--- src/rtl/seg_pkg.sv ---
// Shared types and constants for the 7-segment scan driver and its decoder.
package seg_pkg;
    typedef enum logic {SHOW = 1'b0, GAP = 1'b1} scan_state_t;

    localparam int NIB_W      = 4;
    localparam int MAX_DIGITS = 8;
    localparam logic [MAX_DIGITS-1:0] DIGIT_OFF = '1;
endpackage

--- src/rtl/seg_scan_prescaler.sv ---
// Modulo-MOD counter with synchronous clear, count enable and a
// terminal-count pulse that is high only on an enabled last count.
module seg_scan_prescaler
    import seg_pkg::*;
#(
    parameter int MOD = 2
) (
    input  logic clk,
    input  logic rst_n,
    input  logic clr,
    input  logic en,
    output logic tc
);
    localparam int W = (MOD > 1) ? $clog2(MOD) : 1;
    localparam logic [W-1:0] LAST = W'(MOD - 1);

    logic [W-1:0] cnt;

    assign tc = en && (cnt == LAST);

    always_ff @(posedge clk) begin
        if (!rst_n || clr)
            cnt <= '0;
        else if (en)
            cnt <= tc ? '0 : cnt + W'(1);
    end
endmodule

--- src/rtl/seg_scan_driver.sv ---
// Time-multiplexed N-digit scan driver with dead time between digits and a
// pending/live word pair so the displayed value only changes at frame start.
module seg_scan_driver
    import seg_pkg::*;
#(
    parameter int N_DIGITS = 4,
    parameter int CLK_DIV  = 50000,
    parameter int DEAD_CYC = 8,
    parameter int LZ_BLANK = 1
) (
    input  logic                      clk,
    input  logic                      rst_n,
    input  logic                      en,
    input  logic                      load,
    input  logic [NIB_W*N_DIGITS-1:0] data_in,
    output logic                      load_ack,
    output logic                      pending,
    output logic [NIB_W-1:0]          nibble,
    output logic [N_DIGITS-1:0]       digit_sel,
    output logic                      frame_done
);
    localparam int IDX_W = $clog2(N_DIGITS);
    localparam logic [IDX_W-1:0]    LAST_IDX = IDX_W'(N_DIGITS - 1);
    localparam logic [N_DIGITS-1:0] OFF      = DIGIT_OFF[N_DIGITS-1:0];

    scan_state_t state, state_nx;
    logic [IDX_W-1:0]          idx;
    logic [NIB_W*N_DIGITS-1:0] live, pend_word;
    logic                      show_tc, gap_tc, wrap, promote;
    logic [N_DIGITS-1:0]       blank;
    logic                      upper_zero;
    logic [NIB_W-1:0]          cur_nib;

    seg_scan_prescaler #(.MOD(CLK_DIV)) u_show_ps (
        .clk   (clk),
        .rst_n (rst_n),
        .clr   (state != SHOW),
        .en    (en && state == SHOW),
        .tc    (show_tc)
    );

    seg_scan_prescaler #(.MOD(DEAD_CYC)) u_gap_ps (
        .clk   (clk),
        .rst_n (rst_n),
        .clr   (state != GAP),
        .en    (en && state == GAP),
        .tc    (gap_tc)
    );

    always_comb begin
        state_nx = state;
        case (state)
            SHOW:    if (show_tc) state_nx = GAP;
            GAP:     if (gap_tc)  state_nx = SHOW;
            default: state_nx = SHOW;
        endcase
    end

    always_ff @(posedge clk) begin
        if (!rst_n)
            state <= SHOW;
        else
            state <= state_nx;
    end

    // Both terminal counts already include en, so a frozen scan never wraps.
    assign wrap    = gap_tc && (idx == LAST_IDX);
    assign promote = wrap && pending;

    always_ff @(posedge clk) begin
        if (!rst_n)
            idx <= '0;
        else if (gap_tc)
            idx <= wrap ? '0 : idx + IDX_W'(1);
    end

    // A load coinciding with promotion becomes the next pending word.
    always_ff @(posedge clk) begin
        if (!rst_n) begin
            live      <= '0;
            pend_word <= '0;
            pending   <= 1'b0;
        end else begin
            if (promote) begin
                live    <= pend_word;
                pending <= load;
            end else if (load) begin
                pending <= 1'b1;
            end
            if (load)
                pend_word <= data_in;
        end
    end

    // Walk from the top digit down; a digit is blank once everything above
    // and including it is zero. Digit 0 always stays lit.
    always_comb begin
        blank      = '0;
        upper_zero = 1'b1;
        for (int i = N_DIGITS - 1; i > 0; i--) begin
            upper_zero = upper_zero && (live[NIB_W*i +: NIB_W] == '0);
            blank[i]   = (LZ_BLANK != 0) && upper_zero;
        end
    end

    always_comb begin
        cur_nib = '0;
        for (int i = 0; i < N_DIGITS; i++)
            if (idx == IDX_W'(i))
                cur_nib = live[NIB_W*i +: NIB_W];
    end

    always_ff @(posedge clk) begin
        if (!rst_n) begin
            nibble     <= '0;
            digit_sel  <= OFF;
            load_ack   <= 1'b0;
            frame_done <= 1'b0;
        end else begin
            load_ack   <= promote;
            frame_done <= show_tc && (idx == LAST_IDX);
            if (en && state == SHOW) begin
                nibble    <= cur_nib;
                digit_sel <= blank[idx] ? OFF : ~(N_DIGITS'(1) << idx);
            end else begin
                digit_sel <= OFF;
            end
        end
    end
endmodule

--- config.mk ---
export PLATFORM = ihp-sg13g2
export DESIGN_NAME = seg_scan_driver
export DESIGN_NICKNAME = d
export VERILOG_FILES = /design/src/rtl/seg_pkg.sv /design/src/rtl/seg_scan_prescaler.sv /design/src/rtl/seg_scan_driver.sv
export SDC_FILE = /design/constraint.sdc
export NUM_CORES = 1
export LEC_CHECK = 0
export ABC_CLOCK_PERIOD_IN_PS = 1700
export BUFFER_PORTS_ARGS = -buffer_cell sg13g2_buf_2
export CORE_ASPECT_RATIO = 1.5
export CORE_UTILIZATION = 50
export CTS_BUF_LIST = sg13g2_buf_4 sg13g2_buf_8
export DETAILED_ROUTE_END_ITERATION = 8
export GPL_TIMING_DRIVEN = 1
export HOLD_SLACK_MARGIN = 0.08
export PLACE_DENSITY = 0.78
export SYNTH_ARGS = -nofsm -noshare
export SYNTH_HDL_FRONTEND = slang
export SYNTH_HIERARCHICAL = 1
export SYNTH_SLANG_ARGS = --single-unit
--- constraint.sdc ---
create_clock -name clk -period 1.7 [get_ports clk]
set_clock_uncertainty 0.2 [all_clocks]
set_input_delay 0 -clock clk [delete_from_list [all_inputs] [get_ports clk]]
set_output_delay 0 -clock clk [all_outputs]
set_load 0.05 [all_outputs]
Word level (Yosys, flattened, before mapping)
Index checks and enable logic that the tools add are counted.
- word-level logic and storage cells: 57
- bits in registers: 65
- output and inout bits: 11
- input bits: 20
- $add $sub $neg: 3
- reduce and logical (&&, ||, !) cells: 18
- shifts and indexed selects: 1
- bitwise logic cells: 4
- $lt $le $gt $ge: 1
- equal/unequal tests: 5
- muxes and demuxes: 14
- operators with widths (cell ; count):
    $add A16 B1 Y16 const B ; 1
    $eq A16 B16 Y1 const B ; 1
    $mux W16 ; 1
    $mux W4 ; 4
    $logic_not A4 Y1 ; 3
    $logic_and A1 B1 Y1 ; 9
    $mux W1 ; 5
    $eq A2 B2 Y1 const B ; 2
    $not A4 Y4 ; 1
    $shl A1 B2 Y4 const A ; 1
    $add A3 B1 Y3 const B ; 1
    $eq A3 B3 Y1 const B ; 1
    $lt A2 B3 Y1 const B ; 1
    $mux W3 ; 1
    $not A1 Y1 ; 3
    $reduce_or A3 Y1 ; 1
    $add A2 B1 Y2 const B ; 1
    $bmux W1 S2 ; 1
    $eq A2 B1 Y1 const B ; 1
    $logic_not A2 Y1 ; 1
    $logic_or A1 B1 Y1 ; 2
    $mux W2 ; 1
    $pmux W1 S2 ; 1
    $reduce_bool A2 Y1 ; 1
    $logic_not A1 Y1 ; 1

Depth between registers and ports, before layout
Gate-level depths: netlist (run 1).
- depth after elaboration: 6
- gate-level depth with buffers: 8
- gate-level depth less buffers: 6

Cells and area by module
The synthesis (run 1) kept the hierarchy.
- by module, submodules not included (module ; area an instance (um^2) ; cells an instance ; sequential area each (um^2) ; instances):
    seg_scan_driver ; 3757.6 ; 186 ; 2253.5 ; 1
    seg_scan_prescaler at u_show_ps ; 1500.5 ; 89 ; 783.8 ; 1
    seg_scan_prescaler at u_gap_ps ; 257.6 ; 15 ; 147.0 ; 1

Worst setup path before layout (run 1)
No wires, ideal clock.
- kind: reg2reg
- from: reg state
- to: reg u_show_ps.cnt[15]
- cell stages (with the launch flop): 7
- arrival: 1.215 ns
- period minus slack after synthesis: 1.542 ns
- data required time: 1.373 ns
- buffers on the path: 1
- library setup time: 0.127 ns
- path slack: 0.158 ns
- cells stage by stage: dfrbpq_1 > nor2b_1 > nand4_1 > buf_1 > or4_1 > or3_1 > a21oi_1
- longest elaborated chain between the ends: 4
- elaborated cells between the ends (all ways): 5
- those cells by class: mux: 1; bitwise: 1; reduce/logical: 3
- ends and longest elaborated chain (what ; RTL line ; RTL):
    start: declaration ; seg_scan_driver.sv:26 ; scan_state_t state, state_nx;
    start signal: assignment ; seg_scan_driver.sv:63 ; state <= state_nx;
    $not A1 Y1 ; seg_scan_driver.sv:38 ; .en (en && state == SHOW),
    $logic_and A1 B1 Y1 ; seg_scan_driver.sv:38 ;
    $logic_and A1 B1 Y1 ; seg_scan_prescaler.sv:19 ; assign tc = en && (cnt == LAST);
    $mux W16 ; seg_scan_prescaler.sv:25 ; cnt <= tc ? '0 : cnt + W'(1);
    end signal: assignment ; seg_scan_prescaler.sv:25 ;
    end: declaration ; seg_scan_prescaler.sv:17 ; logic [W-1:0] cnt;
Several ways; a longest one is shown, not always the timed one.
A chain may end at the register's enable or synchronous reset.

==> results.cfg, run 1 <==
[clock_tree]
cts_made_buffers = 17
clock_latency_ps = 340
clkSinkCount = 65
clk_pin_slew_ps = 30
cts-htree-levels = 4
clockBufferDepth = 2
root_buffer = buf_4
tritoncts = built

[worst_setup_path]
reg2reg_slack_ps = 100
critPathMaxStageDelay_ps = 400
crit_chain = dlygate4sd3_1 -> buf_2 -> dlygate4sd3_1 -> nand2_1 -> dlygate4sd3_1 -> a21oi_1 -> dlygate4sd3_1
path_class = input port to flop
reg2regPathDepth = 5
critical_path_peak_fanout = 1
path_delay_family = buffers and inverters
rr_startpoint = u_show_ps/cnt[8]
critPathRequiredTime_ps = 1720
crit_path_end_kind = flop
worst-path-buf-inv = 5
r2r_end = frame_done
crit_top_cell = dlygate4sd3_1
slowest_stage = dlygate4sd3_1
crit_path_start_kind = input port
critPathArrivalTime_ps = 1690

[pwr]
p_seq_share_pct = 60.7
combPwrFrac_pct = 5.3
p_int_mw = 2.930
power.density_nw_per_um2 = 445.1
p_sw_mw = 0.5297
peakVddDrop_v = 0.004302
power_leakage_nw = 239.2
clkPwrFrac_pct = 34.1
p_sw_share_pct = 15.31

[layout]
drive_above_1_share_pct = 10.66
fin_nets = 495
area_growth_syn_to_layout_pct = 40.92
design_area_um2 = 7773
fin_cells = 488
antenna_cells = 0
final_util_pct = 72.93

[timing]
slew_headroom_pct = 88.52
drv_slew = 0
fmax_mhz = 597.7
hold_violations = 0
fin_crit_ps = 1673
hold_slack_ps = 97.00
tightest_slew_ps = 287.8
fanout_violations = 1
fin_crit_sh_pct = 98.42
setup_viol = 0

[placement]
hpwl_um = 6274
routabilityCongestion = 0.4693
portBuffers = 30
place_inst = 393
placed_area_um2 = 6291

[floorplanning]
tap-cell-count = 0
fp.dieH_um = 163.6
die_area_um2 = 19760
die_x_um = 120.8
io_pins = 31
coreArea_um2 = 10660
start_util_pct = 51.75
rows = 33

[status]
violations = max-fanout violations
outcome = finished, violations left

[drt]
firstDrtPassIters = 4
drtIter0Drc = 182
drt-total-wl_um = 10230
metal2Wirelength_um = 6427
ant_nets = 0
dr_wl_metal3_um = 3411
dr_total_vias = 2509
routed_via_density = 5.141
wl_metal4_um = 395
drc = 0
wl_per_cell_um = 20.97

[synth]
syn_avg_cell_area_um2 = 19.02
synth_area_leaders = dfrbpq_1 58%, mux2_1 5.3%, nand2b_1 4.1%
syn_inst = 290
synth_top_area_share_pct = 57.73
synth-seq-cells = 65
syn-cell-area_um2 = 5516
ys_seq_area_share_pct = 57.73
yosys.area.top_type = dfrbpq_1
ys_types = 27
ys_warn_count = 5

[grt]
grt_max_degree = 17
antenna_found_initial = 0
groute.usage.overall_pct = 8.047
grt_pass1_wl_um = 17040
grt_pass1_vias = 2628
overflow = 0

[min_path]
min_path_type = input port to flop
min_from = rst_n
hold_end = u_show_ps/cnt[0]
worstHoldPathCells = 4

[run]
cap_violations = 0
[stage by stage]
step	worst slack (ps)	power [mW]	setup TNS (ps)
finish	26.92	3.459	0
global route	-25.45	3.571	-57.44
CTS	43.04	3.477	0
detailed placement	81.11	2.209	0
global placement	147.7	2.206	0
floorplan	157.5	2.175	0
[layout by cell type, fill, tap and decap left out, drive strengths merged]
cell type     n
dlygate4sd3  59
dfrbpq       65
and3          1
or4           2
mux2         16
nor4          6
nor3          4
nand2        27
nand4         6
nor2         28
xnor2        13
buf          75
nand3b        2
and2         18
a21oi        24
tiehi        65
mux4          4
and4          2
nand2b       25
nand3         8
o21ai         5
nor2b         2
or3           1
xor2          6
inv          24
[cells by family after synthesis]
family	Yosys count	synth area share, %
and+or+nand+nor	132	20.95
AOI/OAI and AO/OA	29	4.770
buffers and inverters	22	3.125
other	3	0.3947
xor gates and xnor gates	19	5.000
DFF	65	57.73
muxes	20	8.026
[metal layers]
| metal | GRT usage, % | part of all wire (%) | vias up |
|---|---|---|---|
| Metal3 | 9.454 | 33 | 62 |
| Metal4 | 1.082 | 3.9 | 0 |
| Metal5 | 0 | 0 | - |
| Metal1 | - | - | 1353 |
| Metal2 | 23.29 | 63 | 1094 |
[cells in the mapped netlist (all sizes together)]
| cell type | instances |
|---|---|
| nand3 | 8 |
| and2 | 18 |
| nand2b | 25 |
| and3 | 1 |
| tiehi | 3 |
| nand2 | 27 |
| a21oi | 24 |
| nor4 | 6 |
| xor2 | 6 |
| nand3b | 2 |
| xnor2 | 13 |
| mux2 | 16 |
| inv | 9 |
| buf | 13 |
| nand4 | 6 |
| nor2b | 2 |
| and4 | 2 |
| o21ai | 5 |
| nor2 | 28 |
| dfrbpq | 65 |
| or4 | 2 |
| mux4 | 4 |
| or3 | 1 |
| nor3 | 4 |
[worst min-delay path: cells and delay by family]
kind,cells,cell delay [ps]
and+or+nand+nor,2,140
buffers and inverters,2,450
[power groups by stage]
stage               clock network (mW)  logic [mW]  registers (mW)
global placement                     0      0.0893            2.12
finish                            1.18       0.183            2.10
detailed placement                   0      0.0912            2.12
global route                      1.27       0.203            2.10
floorplan                            0      0.0558            2.12
CTS                               1.20       0.183            2.10
[registers in the layout, summed over array words and instances (netlist names)]
signal / flops
u_gap_ps/cnt: 3
pend_word: 16
state: 1
pending: 1
frame_done: 1
u_show_ps/cnt: 16
load_ack: 1
live: 16
nibble: 4
digit_sel: 4
idx: 2
[area by class of cell]
type | instances | area, µm²
clock inverter | 15 | 81.65
clock buffer | 17 | 391.9
fill | 452 | 2885
multi-input combinational | 200 | 2145
timing repair buffer | 117 | 1450
tie | 65 | 471.7
sequential | 65 | 3184
inverter | 9 | 48.99
[timing repair]
action,4_1_cts,5_1_grt
hold buffers,69,0
setup buffers,0,4
setup endpoints to repair,0,27
hold endpoints to repair,64,0
resized for setup,0,3
[worst max-delay path by stage]
stage                            from                 to  slack [ps]  cells after the start
final                     data_in[13]      pend_word[13]          30                      7
after global routing            state            live[7]         -30                      8
after CTS                       state            live[9]          40                      7
after detailed placement        state            live[9]          80                      7
after global placement          state           live[11]         150                      7
after floorplan                 state  u_show_ps/cnt[15]         160                      6
Note: power is estimated with default switching activity, not from simulation.
==> run 2, diff against run 1 <==
--- a/config.mk
+++ b/config.mk
@@ -5,7 +5,7 @@
 export SDC_FILE = /design/constraint.sdc
 export NUM_CORES = 1
 export LEC_CHECK = 0
-export ABC_CLOCK_PERIOD_IN_PS = 1700
+export ABC_CLOCK_PERIOD_IN_PS = 1900
 export BUFFER_PORTS_ARGS = -buffer_cell sg13g2_buf_2
 export CORE_ASPECT_RATIO = 1.5
 export CORE_UTILIZATION = 50
==> constraint.sdc (replaced) <==
create_clock -name clk -period 1.9 [get_ports clk]
set_clock_uncertainty 0.2 [all_clocks]
set_input_delay 0 -clock clk [delete_from_list [all_inputs] [get_ports clk]]
set_output_delay 0 -clock clk [all_outputs]
set_load 0.05 [all_outputs]
==> results.cfg, run 2 (synthesis gave the netlist of run 1 again) <==
[status]
outcome = finished, violations left
violations = max-fanout violations

[layout]
mostFrequentLayoutCells = 68 x dlygate4sd3_1, 65 x dfrbpq_1, 65 x tiehi, 31 x buf_2, 28 x nor2_1
layout_commonest_cell = dlygate4sd3_1
reg_top3 = live x16, pend_word x16, u_show_ps/cnt x16
area_growth_syn_to_layout_pct = 41.97
antenna_cells = 0
fin_nets = 494
drive_above_1_share_pct = 9.856
fin_cells = 487

[floorplanning]
start_util_pct = 51.75
fp.dieH_um = 163.6
coreArea_um2 = 10660
rows = 33
die_x_um = 120.8
io_pins = 31
die_area_um2 = 19760
tap-cell-count = 0

[drt]
dr_wl_metal3_um = 3310
dr_total_vias = 2484
drt-total-wl_um = 9775
firstDrtPassIters = 4
drtIter0Drc = 122
metal2Wirelength_um = 6149
wl_metal4_um = 301
drc = 0
routed_via_density = 5.101
ant_nets = 0
wl_per_cell_um = 20.07

[pwr]
p_total_mw = 3.111
power.density_nw_per_um2 = 397.3
peakVddDrop_v = 0.003993
power_leakage_nw = 236.6

[worst_setup_path]
crit_path_end_kind = flop
crit_path_start_kind = input port
path_class = input port to flop
critPathRequiredTime_ps = 1910
reg2regPathDepth = 7
critical_path_peak_fanout = 8
r2r_end = live[9]
critPathArrivalTime_ps = 1790
reg2reg_slack_ps = 260
rr_startpoint = state

[grt]
grt_pass1_vias = 2437
antenna_found_initial = 0
grt_max_degree = 17
grt_pass1_wl_um = 15820
groute.usage.overall_pct = 7.470
overflow = 0

[timing]
rsz0062_at_grt = no
fmax_mhz = 561.6
hold_violations = 0
slew_headroom_pct = 86.87
fanout_violations = 1
fin_crit_sh_pct = 93.71
tightest_slew_ps = 329.3
fin_setup_tns_ps = 0
hold_slack_ps = 109.2
fin_crit_ps = 1781
setup_viol = 0
drv_slew = 0

[clock_tree]
post_cts_resized = 0
tritoncts = built
clk_pin_slew_ps = 30
root_buffer = buf_4
cts-htree-levels = 4
cts_made_buffers = 17
clock_latency_ps = 330
clockBufferDepth = 2
clkSinkCount = 65

[run]
cap_violations = 0

[placement]
portBuffers = 30
routabilityCongestion = 0.4748
hpwl_um = 6128
place_inst = 387

[min_path]
min_from = nibble[0]
min_path_type = flop to flop
hold_end = nibble[0]
worstHoldPathCells = 2
-- run 2: how the worst max path moves through the flow --
| stage | start | endpoint | slack [ps] | depth (start not counted) |
|---|---|---|---|---|
| floorplan | state | u_show_ps/cnt[15] | 360 | 6 |
| global placement | state | live[11] | 340 | 7 |
| detailed placement | state | live[9] | 260 | 7 |
| CTS | state | live[9] | 250 | 7 |
| global route | load | pend_word[6] | 20 | 8 |
| finish | load | pend_word[6] | 120 | 8 |
-- run 2: worst max-delay path, stage by stage --
cell	delay, ps
dlygate4sd3_1	360
buf_2	110
buf_1	160
buf_1	190
nand2_1	80
dlygate4sd3_1	400
a21oi_1	90
dlygate4sd3_1	400
-- run 2: repair_timing --
item / in CTS / in global routing
hold buffers: 68 / 0
setup buffers: 0 / 0
hold endpoints to repair: 65 / 0
-- run 2: cell type report --
class / count / area [µm²]
clock buffer: 17 / 391.9
clock inverter: 15 / 81.65
fill: 458 / 2827
inverter: 9 / 48.99
multi-input combinational: 200 / 2137
sequential: 65 / 3184
tie: 65 / 471.7
timing repair buffer: 116 / 1515
-- run 2: per-stage QoR --
step / setup WS [ps] / cell area (µm²) / util, %
floorplan: 357.5 / 5966 / -
global placement: 342.9 / 6247 / 58.61
detailed placement: 264.5 / 6247 / 58.61
CTS: 254.7 / 7831 / 73.48
global route: 18.30 / 7831 / 73.48
finish: 119.5 / 7831 / 73.48
-- run 2: power by group --
group          internal [mW]  switching (mW)  total (mW)
clock network          0.658           0.403        1.06
logic                  0.106          0.0658       0.172
registers               1.87          0.0102        1.88
total                   2.63           0.479        3.11
-- run 2: metal layers --
layer   share of wire [%]  vias up  track usage, %
Metal5               0.13        -               0
Metal3                 34       60           9.288
Metal1                  -     1348               -
Metal4                3.1        4          0.4234
Metal2                 63     1072           21.55
==> run 3, diff against run 2 <==
--- a/config.mk
+++ b/config.mk
@@ -6,14 +6,16 @@
 export NUM_CORES = 1
 export LEC_CHECK = 0
 export ABC_CLOCK_PERIOD_IN_PS = 1900
-export BUFFER_PORTS_ARGS = -buffer_cell sg13g2_buf_2
+export BUFFER_PORTS_ARGS = -buffer_cell sg13g2_buf_1
 export CORE_ASPECT_RATIO = 1.5
+export CORE_MARGIN = 22
 export CORE_UTILIZATION = 50
 export CTS_BUF_LIST = sg13g2_buf_4 sg13g2_buf_8
 export DETAILED_ROUTE_END_ITERATION = 8
 export GPL_TIMING_DRIVEN = 1
 export HOLD_SLACK_MARGIN = 0.08
 export PLACE_DENSITY = 0.78
+export RECOVER_POWER = 50
 export SYNTH_ARGS = -nofsm -noshare
 export SYNTH_HDL_FRONTEND = slang
 export SYNTH_HIERARCHICAL = 1
==> results.cfg, run 3 (synthesis gave the netlist of run 1 again) <==
[timing]
hold_violations = 0
fin_setup_tns_ps = 0
fmax_mhz = 583.7
drv_slew = 0
tightest_slew_ps = 287.5
slew_headroom_pct = 88.53
rsz0062_at_grt = no
fanout_violations = 1
fin_crit_ps = 1713
hold_slack_ps = 100.1
setup_ws_ps = 186.6
setup_viol = 0
fin_crit_sh_pct = 90.18

[layout]
reg_top3 = live x16, pend_word x16, u_show_ps/cnt x16
layout_commonest_cell = dlygate4sd3_1
mostFrequentLayoutCells = 69 x dlygate4sd3_1, 65 x dfrbpq_1, 65 x tiehi, 52 x buf_1, 28 x nor2_1
fin_nets = 500
area_growth_syn_to_layout_pct = 41.94
fin_cells = 493
n_fill_cell = 440
antenna_cells = 0
drive_above_1_share_pct = 3.651

[placement]
place_inst = 392
pre_cts_slack_ps = 260.8
routabilityCongestion = 0.4985
hpwl_um = 6366
portBuffers = 30

[worst_setup_path]
crit_chain = dlygate4sd3_1 -> buf_1 -> dlygate4sd3_1 -> nand2_1 -> dlygate4sd3_1 -> a21oi_1 -> dlygate4sd3_1
critical_path_peak_fanout = 1
critPathArrivalTime_ps = 1720
crit_top_cell = dlygate4sd3_1
slowest_stage = dlygate4sd3_1
crit_path_start_kind = input port
critPathMaxStageDelay_ps = 410
crit_path_end_kind = flop
path_class = input port to flop
critPathRequiredTime_ps = 1910

[pwr]
p_sw_mw = 0.4716
p_sw_share_pct = 15.22
power_leakage_nw = 237.7
combPwrFrac_pct = 5.4
power.density_nw_per_um2 = 395.8
peakVddDrop_v = 0.003868
p_seq_share_pct = 60.6
clkPwrFrac_pct = 34.0
p_int_mw = 2.627

[run]
cap_violations = 0

[floorplanning]
rows = 33
die_x_um = 129.8
fp.dieH_um = 172.6
coreArea_um2 = 10660
io_pins = 31
tap-cell-count = 0
start_util_pct = 51.75
die_area_um2 = 22400

[drt]
drtIter0Drc = 111
routed_via_density = 4.931
drt-total-wl_um = 9681
drc = 0
dr_total_vias = 2431
wl_per_cell_um = 19.64
ant_nets = 0
firstDrtPassIters = 4

[clock_tree]
postCtsSetupRepairBufs = 0
clkSinkCount = 65
cts_hold_buffers = 69
clock_latency_ps = 330
tritoncts = built
post_cts_resized = 0
root_buffer = buf_4
clk_pin_slew_ps = 30
cts_made_buffers = 17
clockBufferDepth = 2
cts-htree-levels = 4

[status]
violations = max-fanout violations
outcome = finished, violations left

[min_path]
min_path_type = flop to flop

[grt]
groute.usage.overall_pct = 6.439
grt_pass1_vias = 2544
overflow = 0
grt_max_degree = 17
antenna_found_initial = 0
grt_pass1_wl_um = 15830
-- run 3: power by group through the flow --
stage               Sequential, mW  Clock (mW)  Combinational (mW)
floorplan                     1.90           0              0.0499
global placement              1.89           0              0.0746
detailed placement            1.90           0              0.0763
CTS                           1.88        1.07               0.158
global route                  1.88        1.13               0.182
finish                        1.88        1.05               0.167
-- run 3: worst max-delay path: cells and delay by family --
kind,cells,cell delay (ps)
buffers and inverters,5,1570
AO/OA/AOI/OAI,1,90
AND/OR/NAND/NOR,1,70
-- run 3: layout make-up --
class	instances	area (µm²)	share of cell area [%]
Timing Repair Buffer	122	1513	19.33
Clock buffer	17	391.9	5.006
Tie cell	65	471.7	6.025
Multi-Input combinational cell	200	2137	27.30
Inverter	9	48.99	0.6257
Clock inverter	15	81.65	1.043
Sequential cell	65	3184	40.67
-- run 3: layer usage --
metal / part of all wire [%] / wire length [µm] / global-route usage [%]
Metal5: 0 / 0 / 0
Metal4: 4.2 / 410 / 0.3661
Metal3: 34 / 3299 / 7.895
Metal2: 62 / 5971 / 19.30
-- run 3: final timing paths --
path              start            to  slack [ps]  cells after the start
min           nibble[2]     nibble[2]         100                      2
max          data_in[6]  pend_word[6]         190                      7
max reg2reg       state       live[6]         200                      7
min reg2reg   nibble[2]     nibble[2]         100                      2
-- run 3: through the flow --
step / total power [mW] / utilization, % / instance area [µm²]
after floorplan: 1.946 / - / 5966
after global placement: 1.969 / 58.44 / 6229
after detailed placement: 1.972 / 58.44 / 6229
after CTS: 3.109 / 73.46 / 7829
after global routing: 3.194 / 73.46 / 7829
final: 3.099 / 73.46 / 7829
